**src/rtl/cell_arb_pkg.sv**
```systemverilog
`default_nettype none
// ============================================================================
//  Module      : cell_arb_pkg
//  Description : Shared types and helpers for the cell RAM arbiter.
//                req_id_t names the three requesters (bit index into req/gnt),
//                rd_tag_t is one entry of the read-return tag pipeline.
//  Revision    : 1.0  initial release
// ============================================================================
package cell_arb_pkg;

  localparam int NUM_REQ = 3;

  typedef enum logic [1:0] {
    REQ_VGA = 2'd0,
    REQ_ENG = 2'd1,
    REQ_CPU = 2'd2
  } req_id_t;

  typedef struct packed {
    logic    valid;
    req_id_t id;
  } rd_tag_t;

  // Saturating 16-bit increment used by the statistics counters.
  function automatic logic [15:0] sat_inc16(input logic [15:0] v);
    return (v == 16'hFFFF) ? v : v + 16'd1;
  endfunction

endpackage
`default_nettype wire

```
**src/rtl/cell_arb_rd_pipe.sv**
```systemverilog
`default_nettype none
// ============================================================================
//  Module      : cell_arb_rd_pipe
//  Description : RD_LAT-deep shift register of read tags. A tag entering on
//                in_tag appears on out_tag exactly RD_LAT cycles later, in
//                step with the RAM read data it belongs to.
//  Ports       : clk     - clock
//                rst     - asynchronous active-high clear of all stages
//                in_tag  - tag pushed this cycle (valid=0 for no read)
//                out_tag - tag leaving the pipeline this cycle
//  Revision    : 1.0  initial release
// ============================================================================
module cell_arb_rd_pipe
  import cell_arb_pkg::*;
#(
  parameter int RD_LAT = 2
) (
  input  logic    clk,
  input  logic    rst,
  input  rd_tag_t in_tag,
  output rd_tag_t out_tag
);

  rd_tag_t stage_q [RD_LAT];

  always_ff @(posedge clk or posedge rst) begin
    if (rst) begin
      for (int i = 0; i < RD_LAT; i++) begin
        stage_q[i] <= '0;
      end
    end else begin
      stage_q[0] <= in_tag;
      for (int i = 1; i < RD_LAT; i++) begin
        stage_q[i] <= stage_q[i-1];
      end
    end
  end

  assign out_tag = stage_q[RD_LAT-1];

endmodule
`default_nettype wire

```
**src/rtl/cell_ram_arbiter.sv**
```systemverilog
`default_nettype none
// ============================================================================
//  Module      : cell_ram_arbiter
//  Description : Arbitrates the single-port Game-of-Life cell RAM between
//                VGA scanout (fixed priority, starvation-guarded), the life
//                engine and the CPU bridge (round-robin between those two).
//                The command is issued combinationally in the grant cycle;
//                read data returns RD_LAT cycles later tagged in rvalid.
//  Ports       : Clk, Reset_h           - clock, async active-high reset
//                req/we/addr/wdata      - per-requester command (bit/slice
//                                         0=VGA, 1=ENG, 2=CPU)
//                gnt, rvalid, rdata     - grant and tagged read return
//                ram_en/we/addr/wdata   - RAM command
//                ram_rdata              - RAM read data
//  Options     : define CELL_ARB_STATS_EN to add stat_clr input and the
//                saturating grant counters stat_gnt_vga/eng/cpu, stat_forced.
//  Revision    : 1.0  initial release
// ============================================================================
module cell_ram_arbiter
  import cell_arb_pkg::*;
#(
  parameter int ADDR_W     = 13,
  parameter int DATA_W     = 32,
  parameter int RD_LAT     = 2,
  parameter int STARVE_MAX = 15
) (
  input  logic                      Clk,
  input  logic                      Reset_h,
  input  logic [NUM_REQ-1:0]        req,
  input  logic [NUM_REQ-1:0]        we,
  input  logic [NUM_REQ*ADDR_W-1:0] addr,
  input  logic [NUM_REQ*DATA_W-1:0] wdata,
  output logic [NUM_REQ-1:0]        gnt,
  output logic [NUM_REQ-1:0]        rvalid,
  output logic [DATA_W-1:0]         rdata,
  output logic                      ram_en,
  output logic                      ram_we,
  output logic [ADDR_W-1:0]         ram_addr,
  output logic [DATA_W-1:0]         ram_wdata,
  input  logic [DATA_W-1:0]         ram_rdata
`ifdef CELL_ARB_STATS_EN
  ,
  input  logic                      stat_clr,
  output logic [15:0]               stat_gnt_vga,
  output logic [15:0]               stat_gnt_eng,
  output logic [15:0]               stat_gnt_cpu,
  output logic [15:0]               stat_forced
`endif
);

  localparam int                CNT_W      = $clog2(STARVE_MAX + 1);
  localparam logic [CNT_W-1:0]  STARVE_LIM = CNT_W'(STARVE_MAX);

  req_id_t          rr_ptr;
  logic [CNT_W-1:0] starve_cnt;

  req_id_t lo_id;
  req_id_t win_id;
  logic    low_pend;
  logic    forced;
  logic    grant_vga;
  logic    grant_low;
  logic    grant_any;

  rd_tag_t push_tag;
  rd_tag_t exit_tag;
  logic [DATA_W-1:0] rdata_hold;

  // --------------------------------------------------------------------------
  // Grant decision and RAM command mux
  // --------------------------------------------------------------------------
  always_comb begin
    low_pend = req[1] | req[2];

    // Round-robin pointer only matters when both low-priority sides ask.
    if (req[1] && req[2]) begin
      lo_id = rr_ptr;
    end else if (req[1]) begin
      lo_id = REQ_ENG;
    end else begin
      lo_id = REQ_CPU;
    end

    forced    = req[0] && low_pend && (starve_cnt == STARVE_LIM);
    // Grants are suppressed while reset is held so no RAM command escapes.
    grant_vga = !Reset_h && req[0] && !forced;
    grant_low = !Reset_h && low_pend && (!req[0] || forced);
    grant_any = grant_vga || grant_low;
    win_id    = grant_vga ? REQ_VGA : lo_id;

    gnt       = '0;
    ram_en    = grant_any;
    ram_we    = 1'b0;
    ram_addr  = '0;
    ram_wdata = '0;

    if (grant_any) begin
      case (win_id)
        REQ_VGA: begin
          gnt[0]    = 1'b1;
          ram_we    = we[0];
          ram_addr  = addr[0 +: ADDR_W];
          ram_wdata = wdata[0 +: DATA_W];
        end
        REQ_ENG: begin
          gnt[1]    = 1'b1;
          ram_we    = we[1];
          ram_addr  = addr[ADDR_W +: ADDR_W];
          ram_wdata = wdata[DATA_W +: DATA_W];
        end
        default: begin
          gnt[2]    = 1'b1;
          ram_we    = we[2];
          ram_addr  = addr[2*ADDR_W +: ADDR_W];
          ram_wdata = wdata[2*DATA_W +: DATA_W];
        end
      endcase
    end

    push_tag.valid = grant_any && !ram_we;
    push_tag.id    = win_id;
  end

  // --------------------------------------------------------------------------
  // Round-robin pointer and starvation counter
  // --------------------------------------------------------------------------
  always_ff @(posedge Clk or posedge Reset_h) begin
    if (Reset_h) begin
      rr_ptr <= REQ_ENG;
    end else if (grant_low) begin
      rr_ptr <= (lo_id == REQ_ENG) ? REQ_CPU : REQ_ENG;
    end
  end

  always_ff @(posedge Clk or posedge Reset_h) begin
    if (Reset_h) begin
      starve_cnt <= '0;
    end else if (grant_low || !low_pend) begin
      starve_cnt <= '0;
    end else if (grant_vga && (starve_cnt != STARVE_LIM)) begin
      starve_cnt <= starve_cnt + CNT_W'(1);
    end
  end

  // --------------------------------------------------------------------------
  // Read return: the tag leaves the pipe in the cycle the RAM presents the
  // data, so rdata bypasses ram_rdata then and holds the captured value after.
  // --------------------------------------------------------------------------
  cell_arb_rd_pipe #(
    .RD_LAT (RD_LAT)
  ) u_rd_pipe (
    .clk     (Clk),
    .rst     (Reset_h),
    .in_tag  (push_tag),
    .out_tag (exit_tag)
  );

  always_ff @(posedge Clk or posedge Reset_h) begin
    if (Reset_h) begin
      rdata_hold <= '0;
    end else if (exit_tag.valid) begin
      rdata_hold <= ram_rdata;
    end
  end

  always_comb begin
    rvalid = '0;
    if (exit_tag.valid) begin
      rvalid = NUM_REQ'(1) << exit_tag.id;
    end
    rdata = exit_tag.valid ? ram_rdata : rdata_hold;
  end

`ifdef CELL_ARB_STATS_EN
  // --------------------------------------------------------------------------
  // Saturating grant statistics
  // --------------------------------------------------------------------------
  always_ff @(posedge Clk or posedge Reset_h) begin
    if (Reset_h) begin
      stat_gnt_vga <= '0;
      stat_gnt_eng <= '0;
      stat_gnt_cpu <= '0;
      stat_forced  <= '0;
    end else if (stat_clr) begin
      stat_gnt_vga <= '0;
      stat_gnt_eng <= '0;
      stat_gnt_cpu <= '0;
      stat_forced  <= '0;
    end else begin
      if (gnt[0]) stat_gnt_vga <= sat_inc16(stat_gnt_vga);
      if (gnt[1]) stat_gnt_eng <= sat_inc16(stat_gnt_eng);
      if (gnt[2]) stat_gnt_cpu <= sat_inc16(stat_gnt_cpu);
      if (forced && grant_low) stat_forced <= sat_inc16(stat_forced);
    end
  end
`endif

endmodule
`default_nettype wire

```
**config.mk**
```make
export PLATFORM = ihp-sg13g2
export DESIGN_NAME = cell_ram_arbiter
export DESIGN_NICKNAME = d
export VERILOG_FILES = /design/src/rtl/cell_arb_pkg.sv /design/src/rtl/cell_arb_rd_pipe.sv /design/src/rtl/cell_ram_arbiter.sv
export SDC_FILE = /design/constraint.sdc
export NUM_CORES = 1
export LEC_CHECK = 0
export ABC_AREA = 0
export BUFFER_PORTS_ARGS = -buffer_cell sg13g2_buf_4
export CAP_MARGIN = 0
export CELL_PAD_IN_SITES_DETAIL_PLACEMENT = 1
export CELL_PAD_IN_SITES_GLOBAL_PLACEMENT = 2
export CORE_MARGIN = 17
export CORE_UTILIZATION = 26
export CTS_CLUSTER_SIZE = 4
export DETAILED_ROUTE_END_ITERATION = 7
export PLACE_DENSITY = 0.92
export SLEW_MARGIN = 20
export SYNTH_ARGS = -nofsm -noshare
export SYNTH_HDL_FRONTEND = slang
export SYNTH_SLANG_ARGS = --single-unit
```
**constraint.sdc**
```tcl
create_clock -name Clk -period 3 [get_ports Clk]
set_clock_uncertainty 0.2 [all_clocks]
set_input_delay 0.15 -clock Clk [delete_from_list [all_inputs] [get_ports Clk]]
set_output_delay 0.15 -clock Clk [all_outputs]
set_load 0.01 [all_outputs]
```
==> results.md, run 1 <==
* Final ANT Viol Nets at 0
* Synth warn at 1
* Largest net degree at the start of global routing at 9
* IO Port Bufs at roughly 260
* CTS sink count at 44
* Leakage power at slightly above 0.7 uW
* Metal2 WL at between 10000 and 15000 um
* I/O pins at between 200 and 300
* Max Cap Viol at 0
* Final period utilization at 70.4%
* Status: finished clean
* Routed WL per cell at 34.1 um
* Die Width at between 150 and 200 um
* Clock Pin Slew Worst Setup and Hold Paths at 0.03 ns
* Starting Density at 26.5%
* CTS Buf Count at 9
* Critical path arrival at ~1.8 ns
* Vias per cell at 5.60
* Max-fanout violation count at 0
* Distinct cell type count after synthesis at 25
* Initial antenna violation count at 0
* Util after Layout at between 40% and 50%
* Avg Cell Area, Syn at between 15 and 20 um^2
* CP Capture Type: primary output
* Die footprint at around 32000 um^2
* Crit-path most repeated cell: buf_1
* Data required time of the worst path at between 2 and 3 ns
* Routed wl Metal3 at approximately 10000 um
* Final hold violations at 0
* Sequential element share of the synthesized area at about two fifths
* Final Slew Violations at 0
* Clock Latency Late Sink at 0.17 ns
* Area taken by flip-flops and latches at between 2000 and 2500 um^2
* Area Growth Syn to Fin at 78.7%
* Crit Path Category: in -> out
* Most used cells in the layout excluding fill and tap cells: buf_4 (259), nand3_1 (93), buf_1 (54)
* Critical-path top delay cell: dlygate4sd3_1
* Area of the multi-input gates at about 2900 um^2
* Router iterations before antenna repair at 4
* Syn_nets at 529
* Gpl congestion at about 0.65
* Synthesized instance count at 354
* First-pass GRT wire length at 32000 um
* Leading cell type in the layout, fill and taps excluded: buf_4
* Place WS at about 1.1 ns
* 1st-iter DRT viols at ~230
* N_diodes at 0
* Routed vias at roughly 3700
* Relative slew margins at 88.7%
* Layout Nets at 840
* Die Y at approximately 180 um
* Fmax at about 470 MHz
* CP delay by family, top: buffers and inverters
* Hold WC Path Type: in -> reg
* Slowest stage delay, CP at between 0.3 and 0.4 ns
* N_taps at 0
* H-tree Lvls at 3
* Period minus WS final at around 2.1 ns
* DRC violations left at 0
* Routed length on Metal4 at between 150 and 200 um
* Worst slew pin tran at between 0.2 and 0.3 ns
* WHS at around 0.0011 ns
* Rows at 38
* Number of fillers in the final layout at 1441
* Core Box Area at ~21000 um^2
* CP Launch Type: input pin
* Synthesized area at roughly 5500 um^2
* CP cell instances: dlygate4sd3_1, buf_4, inv_1, o21ai_1, buf_1, buf_1, buf_1, a21oi_1, a21o_1, buf_4
* TritonCTS clock tree: done
* Share of cells above drive strength 1 at 40.5%
* Grt ovf at 0
* RSZ-0062 raised after global routing: no
* Maximum buffer depth of the clock tree at 2
* Cts repair resizes at 0
* Count of final setup violators at 0
* Crit-path max FO at 8
* DP HPWL at 19400 um
* Drt total wl at 22800 um
* GRT Overall Usage at a little under a tenth
* Flops & latches, synth at 44
* CP Buf/Inv Count at 7
* Final setup margin at slightly below 0.9 ns
* Vias in the first global route at slightly above 4000
* Total Neg Setup Slack at 0 ns
* P per Cell Area at between 150 and 200 nW/um^2
* Peak supply drop at roughly 0.0026 V
* Root buffer cell: buf_8
## cell usage after synthesis
cell | number | share of area (%)
buf_4 | 3 | 0.79
and4_1 | 1 | 0.26
a21oi_1 | 50 | 8.2
buf_8 | 1 | 0.43
nand2b_1 | 7 | 1.1
inv_1 | 5 | 0.49
buf_16 | 3 | 2.5
or2_1 | 2 | 0.33
dfrbpq_1 | 44 | 39
nand2_1 | 5 | 0.66
o21ai_1 | 6 | 0.98
nor3_1 | 4 | 0.66
a22oi_1 | 3 | 0.59
buf_2 | 9 | 1.5
nor2b_1 | 1 | 0.16
nand3_1 | 93 | 15
buf_1 | 22 | 2.9
and3_1 | 2 | 0.46
nand4_1 | 3 | 0.59
a21oi_2 | 1 | 0.26
nor2_1 | 7 | 0.92
a21o_1 | 48 | 11
nor2_2 | 1 | 0.20
mux2_1 | 32 | 11
a221oi_1 | 1 | 0.26
## sequential cells by signal (all words and copies together) (netlist names)
register and count:
rdata_hold 32, u_rd_pipe.stage_q 3, starve_cnt 4, u_rd_pipe.out_tag 3
rr_ptr 2
## stage by stage
stage / area (um^2) / power, uW / instances
2_1_floorplan: 5530 / 1210 / 354
3_3_place_gp: 9240 / 1560 / 629
3_5_place_dp: 9240 / 1580 / 629
4_1_cts: 9840 / 1980 / 665
5_1_grt: 9880 / 2060 / 667
6_report: 9880 / 1970 / 667
## metal layers
layer	track usage [%]	share of wire, %	up-vias
Metal1	-	-	1948
Metal2	22.4	53	1735
Metal4	0	0.78	3
Metal3	14.5	46	51
Metal5	0	0.031	-
## report_power, final
part           switching [uW]  internal [uW]
Clock                     146            224
Combinational             267            380
Sequential               25.2            931
## path summary, 6_finish.rpt
check / start / depth (start not counted) / endpoint / slack, ns
min in group asynchronous: Reset_h / 2 / starve_cnt[2]$_DFFE_PP0P_ / 0.14
setup reg to reg: starve_cnt[1]$_DFFE_PP0P_ / 5 / rr_ptr[1]$_DFFE_PP0P_ / 1.65
hold reg to reg: rr_ptr[0]$_DFFE_PP1P_ / 2 / rr_ptr[0]$_DFFE_PP1P_ / 0.12
max in group asynchronous: Reset_h / 4 / rdata_hold[6]$_DFF_PP0_ / 1.92
hold / removal: ram_rdata[25] / 2 / rdata_hold[25]$_DFF_PP0_ / 0.001
setup / recovery: req[0] / 10 / ram_addr[10] / 0.89
## worst register-to-register path: stages (launching register included)
cell and delay [ns]:
dfrbpq_1 0.25, and4_1 0.21, o21ai_1 0.16, buf_1 0.16
nor2_1 0.14, nand2b_1 0.10
## area by class of cell
| class | instances | share of cell area [%] |
|---|---|---|
| Timing Repair Buffer | 338 | 46.2 |
| Multi-Input combinational cell | 267 | 29.4 |
| Sequential cell | 44 | 21.8 |
| Clock buffer | 9 | 2.15 |
| Inverter | 5 | 0.276 |
| Clock inverter | 4 | 0.220 |
## cell families after synthesis
family	share of synthesized area, %
and+or+nand+nor	20.6
buffers and inverters	8.53
muxes	10.5
DFF	39.0
AOI/OAI and AO/OA	21.3
## repair_timing
action | 4_1_cts | 5_1_grt
endpoints found under the setup margin | 0 | 0
hold buffers | 23 | 2
endpoints found under the hold margin | 23 | 2
setup buffers | 0 | 0
No activity file was read; power rests on OpenSTA's default activity.
==> run 2, diff against run 1 <==
CORE_UTILIZATION = 21   (was 26)
PLACE_DENSITY = 0.8   (was 0.92)
clock period = 1.9 ns   (was 3 ns; I/O delays follow)
==> run 2 against run 1 <==
Worst setup slack lost 0.76 ns. Final area grew 2.9%. Clock-buffer cell count is the same. Core utilization shrank 7.7 points. Largest power group unchanged. Sequential cell count is the same. Sequential power grew 58%.
==> results.md, run 2 (same netlist as run 1, synthesis figures left out) <==
* 1st-iter DRT viols at 164 (-27%)
* Area of the multi-input gates at 2900 um^2 (unchanged)
* Share of cells above drive strength 1 at 40.2% (-0.31 points)
* Reg with most FFs: rdata_hold
* DP HPWL at 19700 um (+2.0%)
* Clock Pin Slew Worst Setup and Hold Paths at 0.03 ns (about the same)
* Max Cap Viol at 0 (unchanged)
* Peak supply drop at 0.00367 V (+40%)
* Status: finished clean
* Power, Total at 3150 uW (+60%)
* Critical path launch point: starve_cnt[0]$_DFFE_PP0P_
* Starting Density at 21.5% (-4.9 points)
* Final hold violations at 0 (unchanged)
* Max FFs per register at 32 (unchanged)
* Fmax at 565 MHz
* Clk pwr share at 18.7% (about the same)
* CP Launch Type: flip-flop
* TritonCTS clock tree: done
* Leakage power at 1.00 uW (+39%)
* Most used cells in the layout excluding fill and tap cells: buf_4 (261), nand3_1 (93), buf_1 (55)
* Reg-to-reg slack, setup at 0.16 ns (-1.49 ns)
* Routed WL per cell at 34.1 um (-0.13%)
* Gpl congestion at 0.607 (-6.6%)
* Layout Nets at 860 (+2.4%)
* Vias per cell at 5.44 (-2.9%)
* Count of final setup violators at 0 (unchanged)
* Final ANT Viol Nets at 0 (unchanged)
* Root buffer cell: buf_8
* Crit Path Category: reg -> out
* Cell Int Power at 2450 uW (+59%)
* P_sw at 703 uW (+60%)
* Die Y at 196 um (+9.1%)
* I/O pins at 260 (unchanged)
* Hold WC Path Type: in -> reg
* Critical path arrival at 1.48 ns (-0.28 ns)
* Area Growth Syn to Fin at 83.8%
* Number of fillers in the final layout at 1824 (+27%)
* N_diodes at 0 (unchanged)
* Rows at 42 (+11%)
* Final Slew Violations at 0 (unchanged)
* Core Box Area at 25700 um^2 (+23%)
* Worst slew pin tran at 0.249 ns (-0.0332 ns)
* Largest net degree at the start of global routing at 9 (unchanged)
* Switching Share at 22.3% (+0.089 points)
* Crit-path max FO at 8 (unchanged)
* Max-fanout violation count at 0 (unchanged)
* Hold Crit Start: req[2]
* P per Cell Area at 310 nW/um^2 (+55%)
* Vias in the first global route at 4224 (+4.2%)
* FF-to-FF Start: rr_ptr[1]$_DFFE_PP0P_
* IO Port Bufs at 259 (unchanged)
* Logic gate share of total power at 33.5% (+0.7 points)
* Relative slew margins at 90.1% (+1.3 points)
* N_taps at 0 (unchanged)
* Die Width at 196 um (+9.1%)
* DRC violations left at 0 (unchanged)
* GRT Overall Usage at 7.92% (-1.1 points)
* CTS Buf Count at 9 (unchanged)
* Die footprint at 38500 um^2 (+19%)
* Share of power burned in registers at 47.9% (-0.5 points)
* Total Neg Setup Slack at 0 ns (unchanged)
* Area taken by flip-flops and latches at 2160 um^2 (unchanged)
* H-tree Lvls at 3 (unchanged)
* Grt ovf at 0 (unchanged)
* CP Capture Type: primary output
* Initial antenna violation count at 0 (unchanged)
* CTS sink count at 44 (unchanged)
* Data required time of the worst path at 1.60 ns (-1.05 ns)
* First-pass GRT wire length at 34200 um (+6.8%)
* Final period utilization at ~93%
* Leading cell type in the layout, fill and taps excluded: buf_4
* Period minus WS final at between 1.5 and 2 ns
* Maximum buffer depth of the clock tree at 2 (unchanged)
* Drt total wl at 23400 um (+2.9%)
* Router iterations before antenna repair at 4 (unchanged)
* Routed vias at 3738 (+0.027%)
* Largest regs: rdata_hold (32), starve_cnt (4)
* Clock Latency Late Sink at 0.17 ns (about the same)
* Cts repair resizes at 0 (unchanged)
* RSZ-0062 raised after global routing: no
==> run 2: area by class of cell <==
class	count	area share, %
Sequential cell	44	21.2
Timing Repair Buffer	358	47.7
Clock buffer	9	2.09
Inverter	5	0.268
Clock inverter	4	0.214
Multi-Input combinational cell	267	28.5
==> run 2: final timing paths <==
check | end | depth (start not counted)
max | ram_wdata[4] | 7
min | u_rd_pipe.stage_q[3]$_DFF_PP0_ | 3
max reg2reg | u_rd_pipe.stage_q[5]$_DFF_PP0_ | 7
min reg2reg | rdata_hold[23]$_DFF_PP0_ | 1
max in group asynchronous | rdata_hold[8]$_DFF_PP0_ | 5
min in group asynchronous | starve_cnt[0]$_DFFE_PP0P_ | 2
==> run 2: critical path: stages (launching register included) <==
cell and delay (ns):
dfrbpq_1 0.24, nand4_1 0.20, o21ai_1 0.16, a21oi_2 0.17
buf_2 0.15, buf_1 0.15, a21o_1 0.15, buf_4 0.08
==> run 2: what timing repair did <==
| action | 4_1_cts | 5_1_grt |
|---|---|---|
| hold buffers | 38 | 0 |
| setup buffers | 0 | 1 |
| endpoints found under the hold margin | 37 | 0 |
| setup endpoints to repair | 0 | 25 |
==> run 2: per-stage QoR <==
stage               instances  hold WS [ns]  util (%)  setup WS [ns]  area [um^2]
floorplan                 354       -0.0234         -          0.256         5530
global placement          635       -0.0160      36.2          0.292         9300
detailed placement        635       -0.0115      36.2          0.247         9300
CTS                       686        0.0291      39.5         0.0575        10200
global route              687        0.0484      39.6         0.0114        10200
finish                    687        0.0289      39.6          0.129        10200
==> run 2: per-layer routing <==
metal | routed length [um] | part of all wire [%] | global-route usage (%)
Metal2 | 12900 | 55 | 20.1
Metal3 | 10400 | 44 | 12.4
Metal4 | 153 | 0.65 | 0.0690
Metal5 | 0 | 0 | 0
==> run 2: power groups by stage <==
stage               clock [uW]  combinational [uW]  sequential (uW)
floorplan                    0                 412             1500
global placement             0                 975             1510
detailed placement           0                 992             1520
CTS                        592                1060             1510
global route               634                1140             1520
finish                     589                1050             1510
==> run 3, diff against run 2 <==
HOLD_SLACK_MARGIN = 0.06   (was default)
==> run 3 against run 2 <==
Wire length rose by 0.52%. Clock-buffer cell count did not move. Fmax fell by 2.1%. Worst setup slack got worse by 0.038 ns. Die area did not move. Clock power fell by 1%. Via count rose by 1.2%. Register-to-register slack barely moved. Total power barely moved. Critical path depth did not move. Core utilization rose by 0.32 points. Highest routed layer unchanged.
==> results.md, run 3 (same netlist as run 1, synthesis figures left out) <==
* Status: finished clean
* Worst Reg2Reg Path Length in Cells at 7 (unchanged)
* CTS Buf Count at 9 (unchanged)
* Initial antenna violation count at 0 (unchanged)
* Crit-path most repeated cell: dlygate4sd3_1
* I/O pins at 260 (unchanged)
* IO Port Bufs at 259 (unchanged)
* Core Box Area at 25700 um^2 (unchanged)
* Critical path arrival at 1.66 ns (+0.18 ns)
* Data required time of the worst path at 1.75 ns (+0.15 ns)
* Routed wl Metal3 at 10300 um (about the same)
* R2r endpoint: u_rd_pipe.stage_q[5]$_DFF_PP0_
* Clock Pin Slew Worst Setup and Hold Paths at 0.03 ns (about the same)
* Routed length on Metal4 at 162 um (+5.9%)
* Die Width at 196 um (unchanged)
* Max Cap Viol at 0 (unchanged)
* Vias per cell at 5.46 (+0.35%)
* Metal2 WL at 13000 um (+0.90%)
* Area Growth Syn to Fin at 85.3%
* Final Slew Violations at 0 (unchanged)
* Final ANT Viol Nets at 0 (unchanged)
* RSZ-0062 raised after global routing: no
* Fmax at 553 MHz (-2.1%)
* Gpl congestion at 0.607 (unchanged)
* TritonCTS clock tree: done
* Crit Path Category: in -> reg
* First-pass GRT wire length at 34200 um (+0.13%)
* Count of final setup violators at 0 (unchanged)
* N_diodes at 0 (unchanged)
* Critical-path top delay cell: dlygate4sd3_1
* Die footprint at 38500 um^2 (unchanged)
* Maximum buffer depth of the clock tree at 2 (unchanged)
* Drt total wl at 23500 um (+0.52%)
* DRC violations left at 0 (unchanged)
* Period minus WS final at 1.81 ns (+0.0380 ns)
* P per Cell Area at 308 nW/um^2 (-0.73%)
* GRT Overall Usage at 7.93% (about the same)
* Hold Path End: rr_ptr[0]$_DFFE_PP1P_
* Final period utilization at 95.2% (+2.0 points)
* WHS at 0.125 ns (+0.0960 ns)
* 1st-iter DRT viols at 159 (-3.0%)
* Slowest stage delay, CP at 0.39 ns (+0.15 ns)
* N_taps at 0 (unchanged)
* CP cell instances: dlygate4sd3_1, buf_4, nor2b_1, dlygate4sd3_1, a22oi_1, a221oi_1, dlygate4sd3_1
* Reg with most FFs: rdata_hold
* H-tree Lvls at 3 (unchanged)
* Hold WC Path Type: reg -> reg
* Non-Filler Instances at 693 (+0.87%)
* CTS sink count at 44 (unchanged)
* Placed Instances at 635 (unchanged)
* Max-fanout violation count at 0 (unchanged)
* CP Launch Type: input pin
* Place WS at 0.247 ns (unchanged)
* CP Capture Type: flip-flop
* Routed WL per cell at 34.0 um (-0.35%)
* Most used cells in the layout excluding fill and tap cells: buf_4 (261), nand3_1 (93), buf_1 (55)
* Reg-to-reg slack, setup at 0.17 ns (about the same)
* Leading cell type in the layout, fill and taps excluded: buf_4
* Layout Nets at 866 (+0.70%)
* Largest regs: rdata_hold (32), starve_cnt (4)
* Peak supply drop at 0.00304 V (-17%)
* Number of cells on the worst hold path at 2 (-1)
* Largest net degree at the start of global routing at 9 (unchanged)
* FF-to-FF Start: rr_ptr[1]$_DFFE_PP0P_
* DP HPWL at 19700 um (unchanged)
* Final setup margin at 0.0910 ns (-0.0380 ns)
* Die Y at 196 um (unchanged)
* Starting Density at 21.5% (unchanged)
* Max FFs per register at 32 (unchanged)
* Final hold violations at 0 (unchanged)
* Routed vias at 3784 (+1.2%)
* Relative slew margins at 90.4% (+0.36 points)
* Crit-path max FO at 6 (-2)
* Grt ovf at 0 (unchanged)
* Total Neg Setup Slack at 0 ns (unchanged)
* Share of cells above drive strength 1 at 40.1% (-0.059 points)
* Leakage power at 0.998 uW (-0.43%)
* Router iterations before antenna repair at 4 (unchanged)
* Rows at 42 (unchanged)
* Worst slew pin tran at 0.240 ns (-0.00893 ns)
* Root buffer cell: buf_8
* Vias in the first global route at 4218 (-0.14%)
* Hold Crit Start: rr_ptr[0]$_DFFE_PP1P_
* Clock Latency Late Sink at 0.17 ns (about the same)
==> run 3: cell count changes in the layout (fill, tap and decap cells not counted), sizes merged <==
cell	previous run	this run
buf	329	331
dlygate4sd3	38	42
==> run 3: worst max path at each step <==
stage                                    from                             end  slack [ns]  cells past startpoint
finish                                Reset_h  u_rd_pipe.stage_q[5]$_DFF_PP0_        0.09                      7
global route                          Reset_h  u_rd_pipe.stage_q[5]$_DFF_PP0_       0.005                      7
CTS                                   Reset_h                    ram_wdata[3]        0.04                      9
detailed placement  starve_cnt[0]$_DFFE_PP0P_                    ram_wdata[4]        0.25                      7
global placement    starve_cnt[0]$_DFFE_PP0P_                   ram_wdata[10]        0.29                      7
floorplan                             Reset_h           rr_ptr[0]$_DFFE_PP1P_        0.26                      6
==> run 3: routing by layer <==
layer   track usage [%]  part of all wire (%)  vias to the layer above
Metal5                0                     0                        -
Metal1                -                     -                     2000
Metal4           0.0690                  0.69                        0
Metal3             12.3                    44                       23
Metal2             20.2                    55                     1761
==> run 3: worst max-delay path: cells and delay by family <==
family                 cells  cell delay [ns]
AO/OA/AOI/OAI              2             0.23
buffers and inverters      4             1.25
AND/OR/NAND/NOR            1             0.08
==> run 3: metrics by stage <==
step / cell area (um^2) / power [uW] / util [%]
global placement: 9300 / 2480 / 36.2
floorplan: 5530 / 1920 / -
finish: 10200 / 3150 / 39.9
CTS: 10200 / 3160 / 39.8
global route: 10200 / 3290 / 39.9
detailed placement: 9300 / 2510 / 36.2
==> run 3: power by group <==
group          switching, uW  internal, uW
registers               38.1          1470
clock network            228           354
logic                    433           631
==> run 3: repair_timing <==
action                     CTS  global route
setup endpoints to repair    0            29
gates resized for setup      0             2
hold buffers                42             0
setup buffers                0             3
hold endpoints to repair    43             0
==> run 3: final cells by class <==
class	count	area (um^2)
timing repair buffer	364	4930
clock inverter	4	21.8
sequential	44	2160
clock buffer	9	212
fill	1820	15400
multi-input combinational	267	2900
inverter	5	27.2
